**config.mk**
```make
export PLATFORM = asap7
export DESIGN_NAME = keypad_scan_ctrl
export DESIGN_NICKNAME = d
export VERILOG_FILES = /design/src/rtl/keypad_scan_ctrl.sv
export SDC_FILE = /design/constraint.sdc
export NUM_CORES = 1
export LEC_CHECK = 0
export ABC_AREA = 0
export ABC_CLOCK_PERIOD_IN_PS = 320
export BUFFER_PORTS_ARGS = -buffer_cell BUFx2_ASAP7_75t_R
export CORE_ASPECT_RATIO = 1.75
export CORE_MARGIN = 2
export CORE_UTILIZATION = 64
export CORNER = BC
export CTS_CLUSTER_DIAMETER = 20
export DETAILED_ROUTE_END_ITERATION = 16
export PLACE_DENSITY = 0.89
export SYNTH_ARGS = -nofsm -noshare
export SYNTH_HDL_FRONTEND = slang
export SYNTH_SLANG_ARGS = --single-unit
```
**constraint.sdc**
```tcl
# times in ps, capacitances in fF
create_clock -name clk -period 320 [get_ports clk]
set_input_delay 0 -clock clk [delete_from_list [all_inputs] [get_ports clk]]
set_output_delay 0 -clock clk [all_outputs]
set_load 1 [all_outputs]
```
**src/rtl/keypad_scan_ctrl.sv**
```systemverilog
// keypad_scan_ctrl
//   Scans a 4x4 active-low matrix keypad one column at a time, debounces
//   press and release, and reports one event per physical key press.
//
// Ports:
//   clk        system clock
//   rst_n      asynchronous active-low reset
//   row[3:0]   keypad row lines, active low, asynchronous (row[3] = top row)
//   col[3:0]   column drive, one-hot low (4'b0111 = column 0, leftmost)
//   key_code   last accepted key (hex), held until the next accepted key
//   key_valid  one-cycle strobe marking a newly accepted key
//   key_held   high while the accepted key remains pressed
module keypad_scan_ctrl #(
    parameter int unsigned SETTLE_CYCLES = 4,
    parameter int unsigned STABLE_CYCLES = 5
) (
    input  logic       clk,
    input  logic       rst_n,
    input  logic [3:0] row,
    output logic [3:0] col,
    output logic [3:0] key_code,
    output logic       key_valid,
    output logic       key_held
);

    localparam int unsigned SW = $clog2(SETTLE_CYCLES) + 1;
    localparam int unsigned TW = $clog2(STABLE_CYCLES) + 1;

    localparam logic [SW-1:0] SETTLE_LAST = SW'(SETTLE_CYCLES - 1);
    localparam logic [TW-1:0] STABLE_LAST = TW'(STABLE_CYCLES);
    localparam logic [TW-1:0] REL_LAST    = TW'(STABLE_CYCLES - 1);

    typedef enum logic [1:0] {
        SCAN,
        DEBOUNCE,
        PRESSED,
        HELD
    } state_t;

    state_t        state_q, state_d;
    logic [3:0]    rs_meta_q, rs_meta_d;
    logic [3:0]    rs_q, rs_d;
    logic [1:0]    col_idx_q, col_idx_d;
    logic [3:0]    col_q, col_d;
    logic [SW-1:0] settle_q, settle_d;
    logic [TW-1:0] stable_q, stable_d;
    logic [TW-1:0] rel_q, rel_d;
    logic [3:0]    pat_q, pat_d;
    logic [3:0]    key_code_q, key_code_d;
    logic          key_held_q, key_held_d;

    // Highest-priority (topmost) low row of the captured pattern, mapped
    // through the keypad legend for column c.
    function automatic logic [3:0] key_lookup(input logic [1:0] c, input logic [3:0] p);
        logic [1:0] r;
        logic [3:0] code;
        if (!p[3])      r = 2'd3;
        else if (!p[2]) r = 2'd2;
        else if (!p[1]) r = 2'd1;
        else            r = 2'd0;
        case ({c, r})
            4'b00_11: code = 4'h1;
            4'b00_10: code = 4'h4;
            4'b00_01: code = 4'h7;
            4'b00_00: code = 4'h0;
            4'b01_11: code = 4'h2;
            4'b01_10: code = 4'h5;
            4'b01_01: code = 4'h8;
            4'b01_00: code = 4'hF;
            4'b10_11: code = 4'h3;
            4'b10_10: code = 4'h6;
            4'b10_01: code = 4'h9;
            4'b10_00: code = 4'hE;
            4'b11_11: code = 4'hA;
            4'b11_10: code = 4'hB;
            4'b11_01: code = 4'hC;
            default:  code = 4'hD;
        endcase
        return code;
    endfunction

    // State register
    always_ff @(posedge clk or negedge rst_n) begin
        if (!rst_n) begin
            state_q    <= SCAN;
            rs_meta_q  <= '1;
            rs_q       <= '1;
            col_idx_q  <= '0;
            col_q      <= 4'b0111;
            settle_q   <= '0;
            stable_q   <= '0;
            rel_q      <= '0;
            pat_q      <= '1;
            key_code_q <= '0;
            key_held_q <= 1'b0;
        end else begin
            state_q    <= state_d;
            rs_meta_q  <= rs_meta_d;
            rs_q       <= rs_d;
            col_idx_q  <= col_idx_d;
            col_q      <= col_d;
            settle_q   <= settle_d;
            stable_q   <= stable_d;
            rel_q      <= rel_d;
            pat_q      <= pat_d;
            key_code_q <= key_code_d;
            key_held_q <= key_held_d;
        end
    end

    // Next-state logic
    always_comb begin
        state_d    = state_q;
        rs_meta_d  = row;
        rs_d       = rs_meta_q;
        col_idx_d  = col_idx_q;
        settle_d   = settle_q;
        stable_d   = stable_q;
        rel_d      = rel_q;
        pat_d      = pat_q;
        key_code_d = key_code_q;
        key_held_d = key_held_q;

        case (state_q)
            SCAN: begin
                if (settle_q == SETTLE_LAST) begin
                    settle_d = '0;
                    if (rs_q == 4'b1111) begin
                        col_idx_d = col_idx_q + 2'd1;
                    end else begin
                        pat_d    = rs_q;
                        stable_d = TW'(1);
                        state_d  = DEBOUNCE;
                    end
                end else begin
                    settle_d = settle_q + 1'b1;
                end
            end
            DEBOUNCE: begin
                // settle_q is already zero here, so falling back to SCAN
                // restarts the settle count on the same column.
                if (rs_q != pat_q) begin
                    state_d = SCAN;
                end else if (stable_q == STABLE_LAST) begin
                    // Code is loaded on entry to PRESSED so the new value is
                    // on key_code during the key_valid cycle itself.
                    state_d    = PRESSED;
                    key_code_d = key_lookup(col_idx_q, pat_q);
                end else begin
                    stable_d = stable_q + 1'b1;
                end
            end
            PRESSED: begin
                state_d    = HELD;
                key_held_d = 1'b1;
                rel_d      = '0;
            end
            HELD: begin
                if (rs_q == 4'b1111) begin
                    if (rel_q == REL_LAST) begin
                        state_d    = SCAN;
                        key_held_d = 1'b0;
                        col_idx_d  = col_idx_q + 2'd1;
                        settle_d   = '0;
                    end else begin
                        rel_d = rel_q + 1'b1;
                    end
                end else begin
                    rel_d = '0;
                end
            end
            default: state_d = SCAN;
        endcase

        col_d = ~(4'b1000 >> col_idx_d);
    end

    // Outputs
    always_comb begin
        key_valid = (state_q == PRESSED);
        col       = col_q;
        key_code  = key_code_q;
        key_held  = key_held_q;
    end

endmodule
```
==> results of run 1 <==
kinds of logic (layout without fill, tap and decap cells):
| group | Yosys count | after routing | share of synthesized area |
|---|---|---|---|
| compound gates | 44 | 44 | 0.188 |
| xor+xnor | 10 | 10 | 0.0564 |
| fa+ha+maj | 1 | 1 | 0.00461 |
| buf+inv | 36 | 71 | 0.0661 |
| flops | 36 | 36 | 0.480 |
| other cells | 1 | 36 | 0.00154 |
| simple gates | 62 | 62 | 0.204 |
where the power goes:
part	internal [uW]	switching (uW)	total [uW]
registers	185	63.7	248
logic	154	119	273
clock network	46.1	61.1	107
worst min-delay path, stage by stage:
cell	delay, ps
BUFx2	11
BUFx2	12
BUFx2	12
BUFx2	12
BUFx2	13
cells in the mapped netlist (all sizes together) (2+ instances only):
library cell,instances
OAI22,2
NOR2,6
AND4,5
AO31,4
OA211,3
BUF,8
DFFASRHQN,36
AO21,8
OAI21,6
XNOR2,5
AND3,6
OR5,3
INV,28
AOI21,7
AND2,5
OR4,6
XOR2,5
OA21,12
OR3,11
OR2,6
NAND2,12
metrics by stage:
stage               hold slack [ps]  instance area [um^2]  setup slack [ps]
floorplan                     -25.8                  30.0               130
global placement               1.07                  32.3               111
detailed placement             1.15                  32.3               110
CTS                            3.59                  34.5               105
global route                   3.18                  34.5               100
finish                         5.16                  34.5               105
routing by layer:
| layer | GRT usage | vias to the layer above | share of wire |
|---|---|---|---|
| M7 | 0 | - | 0 |
| M1 | - | 742 | - |
| M6 | 0 | 0 | 0 |
| M3 | 0.127 | 81 | 0.60 |
| M4 | 0.0184 | 16 | 0.061 |
| M2 | 0.0932 | 1083 | 0.31 |
| M5 | 0.0191 | 0 | 0.029 |
worst max path at each step:
| stage | startpoint | cells after the start | to | slack (ps) |
|---|---|---|---|---|
| final | state_q[1]$_DFFE_PN0P_ | 4 | col[1]$_DFF_PN1_ | 105 |
| after global routing | state_q[1]$_DFFE_PN0P_ | 4 | col[1]$_DFF_PN1_ | 100 |
| after CTS | state_q[1]$_DFFE_PN0P_ | 4 | col[1]$_DFF_PN1_ | 105 |
| after detailed placement | state_q[1]$_DFFE_PN0P_ | 4 | col[1]$_DFF_PN1_ | 110 |
| after global placement | state_q[1]$_DFFE_PN0P_ | 4 | col[1]$_DFF_PN1_ | 111 |
| after floorplan | rs_q[1]$_DFF_PN1_ | 4 | stable_q[0]$_DFFE_PN0P_ | 130 |
state kept, by name (all words and copies together), names as in the netlist:
name,count
rel_q,4
stable_q,4
key_code,4
col_idx_q,2
state_q,2
pat_q,4
key_held,1
col,4
rs_d,4
rs_q,4
settle_q,3
final cells by class:
| cell class | instances | area (um^2) |
|---|---|---|
| Sequential cell | 36 | 13.6 |
| Multi-Input combinational cell | 117 | 12.9 |
| Tap cell | 64 | 1.87 |
| Clock inverter | 2 | 0.160 |
| Inverter | 28 | 1.22 |
| Timing Repair Buffer | 35 | 2.55 |
| Clock buffer | 6 | 0.598 |
| Fill cell | 195 | 8.43 |
| Tie cell | 36 | 1.57 |
==> impl_metrics.ini, run 1 <==
[outcome]
outcome = finished clean

[floorplanning]
dieHeight_um = 12.8
die_area_um2 = 116
core_region_area_um2 = 42.9
io_pins = 16
initial_core_util = 0.663
chipWidth_um = 9.04
rows = 32

[synth]
synthArstFlopShare = 1.00
synth.distinct_cells = 30
syn_inst = 190
ys_ff_latch = 36
synth_area_leaders = DFFASRHQNx1, INVx1, OA21x2
yosysTopAreaCellShare = 0.480
ys_seq_area_frac = 0.480
avgSynthCellArea_um2 = 0.150
synth_ff_type = DFFASRHQNx1
synth_warnings = 1
synthesis.area_um2 = 28.4
synth_area_leader_cell = DFFASRHQNx1

[worst_setup_path]
slowest_stage = DFFASRHQNx1
path_cells = OR2x2 > OR5x1 > NAND2x1 > OA21x2
critical_path_class = flop to flop
critPathCaptureType = flop
critPathLaunchType = flop
required_ps = 348
slowest_delay_ps = 76
rrSetupSlack_ps = 105
critical-path-top-delay-family = simple AND/OR/NAND/NOR gates
r2r-end = col[1]$_DFF_PN1_
critPathArrivalTime_ps = 243
crit_buf_inv = 0
worstPathMaxFanout = 13
worst_r2r_path_depth = 4
timing.rr.start = state_q[1]$_DFFE_PN0P_

[sta]
final-hold-violation-count = 0
timing.slew.headroom = 0.747
tns_ps = 0
rsz0062_at_grt = false
clock.fmax_mhz = 4650
slew_viol_final = 0
fin_crit_sh = 0.672
post-route-min-period_ps = 215
setup_viol_count_final = 0
skew_ps = 3.70
tightestPinTransition_ps = 80.9

[cts]
postCtsResizedCells = 0
h-tree-depth = 2
clk_transition_reported_paths_ps = 27
cts_made_buffers = 5
cts_tree = built
clock_latency_ps = 40
cts_root_buf = BUFx2
ctsHoldBuffers = 20
clock_path_buffers = 2
cts_setup_buffers = 0
cts_sinks = 36

[cells_and_area]
layout_commonest_cell = BUFx2
final_nets = 265
final_cell_mix = BUFx2, DFFASRHQNx1, TIEHIx1, INVx1
drive_above_1_share = 0.331
area_growth_syn_to_layout_pct = 21.3
diodes = 0
fin_util = 0.804
fin_cells = 324

[global_route]
first_global_vias = 1885
track_usage = 0.0538
grt_pass1_wl_um = 816
overflow = 0
grt_max_degree = 22

[placement]
dp_hpwl_um = 337
placed_cells = 296
port_buffers = 15
place.gp.congestion = 0.525

[routing]
first_iter_violations = 76
m4_length_um = 29
routed_via_density = 5.93
drt_wl_total_um = 476
dr.pass1.iters = 4
via_count = 1922
drt-m2-wl_um = 147
antenna_left = 0
drc = 0
wl_per_cell_um = 1.47
routed-wl-m3_um = 285

[pwr]
p_leak_uw = 0.0165
power.total_uw = 629
power.density_nw_per_um2 = 18200
ir_worst_vdd_mv = 5.93

[hold_path]
hold_path_depth = 5
holdPathEnd = rs_d[0]$_DFF_PN1_
min_path_type = primary input to flop
worstHoldStart = row[0]

[flow_run]
max_cap_violations = 0
(Power assumes the default switching activity.)
==> inputs of run 2 (changes only) <==
- ABC_AREA: 0 -> 1
- ABC_CLOCK_PERIOD_IN_PS: 320 -> 200
- CORE_UTILIZATION: 64 -> 60
- PLACE_DENSITY: 0.89 -> 0.84
- clock period: 320 -> 200 ps (I/O delays scaled with it)
==> run 2 against run 1 <==
Compared with the run above: highest routed layer unchanged; via count is 5.7% higher; critical path type unchanged; worst hold slack better by 0.13 ps; synthesized cell count is 17% higher; combinational power grew to 3.0 times the previous value; fmax is 12% higher; synthesized area is 12% higher; global-route usage is 0.20 points higher; largest power group unchanged; setup slack worse by 97 ps; register-to-register slack worse by 97 ps.
==> impl_metrics.ini, run 2 <==
[global_route]
track_usage = 0.0558
grt_pass1_wl_um = 935
overflow = 0
grt_max_degree = 18
first_global_vias = 2048

[sta]
rsz0062_at_grt = false
whs_ps = 5.29
post-route-min-period_ps = 192
clock.fmax_mhz = 5210
setup_viol_count_final = 0
fin_crit_sh = 0.960
final-hold-violation-count = 0
timing.slew.headroom = 0.753
slew_viol_final = 0
tightestPinTransition_ps = 79.1
tns_ps = 0
skew_ps = 3.32

[worst_setup_path]
crit_buf_inv = 2
critical_path_class = flop to flop
worstPathMaxFanout = 7
startpoint = state_q[0]$_DFFE_PN0P_
path_cells = AND2x4 > INVx4 > AND3x1 > INVx1 > OAI21x1 > NOR2x1 > NAND2x1
required_ps = 226
critPathLaunchType = flop
slowest_delay_ps = 64
critPathArrivalTime_ps = 218
timing.rr.start = state_q[0]$_DFFE_PN0P_
slowest_stage = DFFASRHQNx1
critical-path-top-delay-family = simple AND/OR/NAND/NOR gates
critPathCaptureType = flop

[routing]
m4_length_um = 46
wl_per_cell_um = 1.44
drc = 0
routed-wl-m3_um = 332
drt_wl_total_um = 548
first_iter_violations = 28
drt-m2-wl_um = 155
antenna_left = 0
routed_via_density = 5.34
dr.pass1.iters = 2
via_count = 2031

[floorplanning]
chipWidth_um = 9.51
dieHeight_um = 13.6
io_pins = 16
initial_core_util = 0.618
die_area_um2 = 130
core_region_area_um2 = 51.5
rows = 35

[cells_and_area]
drive_above_1_share = 0.316
fillers = 243
final_nets = 315
area_growth_syn_to_layout_pct = 23.9
layout_commonest_cell = BUFx2
final_cell_mix = BUFx2, INVx1, DFFASRHQNx1, TIEHIx1, NOR2x1
diodes = 0

[synth]
synth_area_leaders = DFFASRHQNx1, OAI21x1, NOR2x1
yosysTopAreaCellShare = 0.429
ys_ff_latch = 36
syn_inst = 223
ys_seq_area_frac = 0.429
synth_commonest_cells = DFFASRHQNx1, INVx1, NOR2x1
synthArstFlopShare = 1.00
synth_ff_type = DFFASRHQNx1
synth.distinct_cells = 28
synthesis.area_um2 = 31.8
synth_area_leader_cell = DFFASRHQNx1
avgSynthCellArea_um2 = 0.143
synth_warnings = 1

[cts]
cts_tree = built
clock_latency_ps = 39
postCtsResizedCells = 0
cts_sinks = 36
cts_made_buffers = 5
h-tree-depth = 2
clock_path_buffers = 2
clk_transition_reported_paths_ps = 26
cts_root_buf = BUFx2

[placement]
port_buffers = 15
dp_hpwl_um = 397
place.gp.congestion = 0.541

[hold_path]
min_path_type = primary input to flop
worstHoldStart = row[3]

[flow_run]
max_cap_violations = 0

[outcome]
outcome = finished clean

[pwr]
p_leak_uw = 0.0201
ir_worst_vdd_mv = 16.8
power.density_nw_per_um2 = 35100
==> run 2: cell type report <==
| cell class | count | area, um^2 | area share |
|---|---|---|---|
| clock inverters | 2 | 0.160 | 0.00407 |
| well taps | 70 | 2.04 | 0.0517 |
| flip-flops and latches | 36 | 13.6 | 0.346 |
| multi-input cells | 143 | 15.9 | 0.404 |
| tie cells | 36 | 1.57 | 0.0399 |
| clock buffers | 6 | 0.598 | 0.0152 |
| inverters | 40 | 1.84 | 0.0466 |
| repair buffers | 47 | 3.66 | 0.0928 |
==> run 2: metal layers <==
layer | global-route usage | vias up | share of wire
M5 | 0.0173 | 0 | 0.024
M1 | - | 825 | -
M3 | 0.137 | 83 | 0.61
M7 | 0 | - | 0
M4 | 0.0190 | 19 | 0.084
M6 | 0 | 0 | 0
M2 | 0.0933 | 1104 | 0.28
==> run 2: path summary, 6_finish.rpt <==
kind / cells past startpoint / to / slack [ps]
max in group asynchronous: 5 / col_idx_q[0]$_DFF_PN0_ / 144
worst min-delay path: 5 / rs_d[3]$_DFF_PN1_ / 5
worst max register to register: 7 / col[3]$_DFF_PN0_ / 8
min in group asynchronous: 4 / col[2]$_DFF_PN1_ / 11
worst min register to register: 1 / rs_q[2]$_DFF_PN1_ / 31
worst max-delay path: 7 / col[3]$_DFF_PN0_ / 8
==> run 2: power breakdown <==
group          switching, uW  internal [uW]
Sequential              68.7            332
Combinational            492            320
Clock                   97.4           73.7
==> run 2: what timing repair did <==
action | CTS | global route
setup buffers | 0 | 5
hold buffers | 20 | 0
setup endpoints to repair | 0 | 5
endpoints found under the hold margin | 31 | 0
==> run 2: through the flow <==
step            util  setup slack [ps]  power [uW]  instances  area [um^2]
3_3_place_gp   0.713              11.3        1190        347         36.7
3_5_place_dp   0.713              7.44        1200        347         36.7
2_1_floorplan      -              23.0        1100        258         33.4
6_report       0.765              8.05        1380        380         39.5
4_1_cts        0.756              3.39        1370        375         39.0
5_1_grt        0.765              1.91        1440        380         39.5
==> run 2: cell families after synthesis <==
kind of cell	Yosys count	share of synthesized area
buf+inv	43	0.0696
flops	36	0.429
other cells	1	0.00137
xor+xnor	8	0.0403
compound gates	49	0.168
simple gates	85	0.288
fa+ha+maj	1	0.00412
==> run 2: worst register-to-register path: stages (launching register included) <==
cell         delay (ps)
DFFASRHQNx1          64
AND2x4               29
INVx4                13
AND3x1               27
INVx1                11
OAI21x1               8
NOR2x1               16
NAND2x1              12
==> inputs of run 3 (changes only) <==
- ABC_CLOCK_PERIOD_IN_PS: 200 -> 180
- CORE_UTILIZATION: 60 -> 55
- PLACE_DENSITY: 0.84 -> 0.78
- clock period: 200 -> 180 ps (I/O delays scaled with it)
==> run 3 against run 2 <==
Compared with the run above: first-iteration DRC count decreased by 21%; global-route usage decreased by 0.35 points; fmax increased by 5.1%; core utilization decreased by 0.65 points; critical path type unchanged; highest routed layer unchanged; setup slack got worse by 11 ps; sequential share of layout area decreased by 2.0 points; clock-buffer cell count decreased by 1; final cell count increased by 7.1%; sequential power increased by 9.2%; the flow now finishes with violations (negative setup slack).
==> impl_metrics.ini, run 3 (synthesized netlist as in run 2, its figures left out) <==
[outcome]
failed_checks = negative setup slack
outcome = finished, violations left

[routing]
routed-wl-m3_um = 326
dr.max_layer_used = M5
drt-m2-wl_um = 163
routed_via_density = 5.19
antenna_left = 0
m4_length_um = 40
wl_per_cell_um = 1.32
drc = 0
drt_wl_total_um = 539
dr.pass1.iters = 4
via_count = 2111
first_iter_violations = 22

[cells_and_area]
stdcell_area_um2 = 41.8
final_nets = 340
multi_input_area_um2 = 16.2
fin_cells = 407
ff_latch_area_um2 = 13.6
layout_commonest_cell = BUFx2
diodes = 0
drive_above_1_share = 0.376
area_growth_syn_to_layout_pct = 31.4
fillers = 280
final_cell_mix = BUFx2, DFFASRHQNx1, TIEHIx1, INVx1, BUFx3

[placement]
place.gp.congestion = 0.531
placed_cells = 373
place_area_um2 = 38.9
port_buffers = 15
dp_hpwl_um = 427
place_ws_ps = 0.895

[sta]
post-route-min-period_ps = 183
timing.slew.headroom = 0.746
tightestPinTransition_ps = 81.3
rsz0062_at_grt = true
fin_ws_ps = -2.61
skew_ps = 3.50
fin_crit_sh = 1.01
clock.fmax_mhz = 5480
slew_viol_final = 0
final-hold-violation-count = 0
setup_viol_count_final = 3

[worst_setup_path]
required_ps = 207
timing.rr.start = state_q[0]$_DFFE_PN0P_
startpoint = state_q[0]$_DFFE_PN0P_
worstPathMaxFanout = 4
critPathCaptureType = flop
critPathLaunchType = flop
critPathArrivalTime_ps = 209
critical_path_class = flop to flop

[pwr]
power.total_uw = 1630
p_leak_uw = 0.0225
ir_worst_vdd_mv = 22.4
power.density_nw_per_um2 = 38900

[cts]
clock_latency_ps = 40
cts_made_buffers = 5
cts_tree = built
h-tree-depth = 2
clock_path_buffers = 2
cts_root_buf = BUFx2
cts_sinks = 36
clk_transition_reported_paths_ps = 29

[floorplanning]
core_region_area_um2 = 55.1
io_pins = 16
die_area_um2 = 137
dieHeight_um = 14.1
chipWidth_um = 9.75
rows = 36
initial_core_util = 0.578

[hold_path]
worstHoldStart = row[2]
min_path_type = primary input to flop

[global_route]
first_global_vias = 2228
track_usage = 0.0523
grt_pass1_wl_um = 958
grt_max_degree = 18
overflow = 0

[flow_run]
max_cap_violations = 0
## run 3: where the power goes
| group | internal (uW) | leakage [uW] | switching, uW | total (uW) |
|---|---|---|---|---|
| combinational | 442 | 0.0180 | 582 | 1020 |
| sequential | 369 | 0.00404 | 68.4 | 438 |
| clock | 50.2 | 0.000429 | 117 | 167 |
| total | 861 | 0.0225 | 768 | 1630 |
## run 3: through the flow
| step | setup TNS [ps] | hold WS [ps] | utilization |
|---|---|---|---|
| finish | -5.83 | 3.34 | 0.759 |
| floorplan | 0 | -25.8 | - |
| CTS | -1.31 | 3.08 | 0.751 |
| detailed placement | 0 | 1.22 | 0.706 |
| global placement | 0 | 1.09 | 0.706 |
| global route | -68.1 | 2.72 | 0.759 |
## run 3: final cells by class
class | count | area share
multi-input combinational | 144 | 0.387
sequential | 36 | 0.326
timing repair buffer | 71 | 0.139
tap | 72 | 0.0502
inverter | 40 | 0.0443
tie | 36 | 0.0376
clock buffer | 5 | 0.00871
clock inverter | 3 | 0.00662
## run 3: path summary, 6_finish.rpt
check                                                to  slack (ps)  cells past startpoint
min in group asynchronous              col[2]$_DFF_PN1_          10                      4
max in group asynchronous       settle_q[1]$_DFFE_PN0P_         123                      5
worst max register to register  settle_q[1]$_DFFE_PN0P_          -3                      6
worst max-delay path            settle_q[1]$_DFFE_PN0P_          -3                      6
worst min-delay path                  rs_d[2]$_DFF_PN1_           3                      5
worst min register to register        rs_q[3]$_DFF_PN1_          30                      1
## run 3: repair_timing
action	in CTS	in global routing
setup endpoints to repair	8	14
pin swaps	3	12
hold buffers	20	0
resized for setup	1	5
gates cloned	1	0
setup buffers	3	2
endpoints found under the hold margin	34	0
## run 3: per-layer routing
metal  global-route usage  up-vias
M7                      0        -
M6                      0        0
M5                 0.0123        0
M4                 0.0187       10
M3                  0.130       83
M2                 0.0887     1142
M1                      -      876
## run 3: critical path, cell delays in order (launching register included)
cell         delay (ps)
DFFASRHQNx1          64
NOR2x2               20
NAND3x2              21
NOR2x2               15
BUFx3                18
AO21x1               21
NOR2x1                9
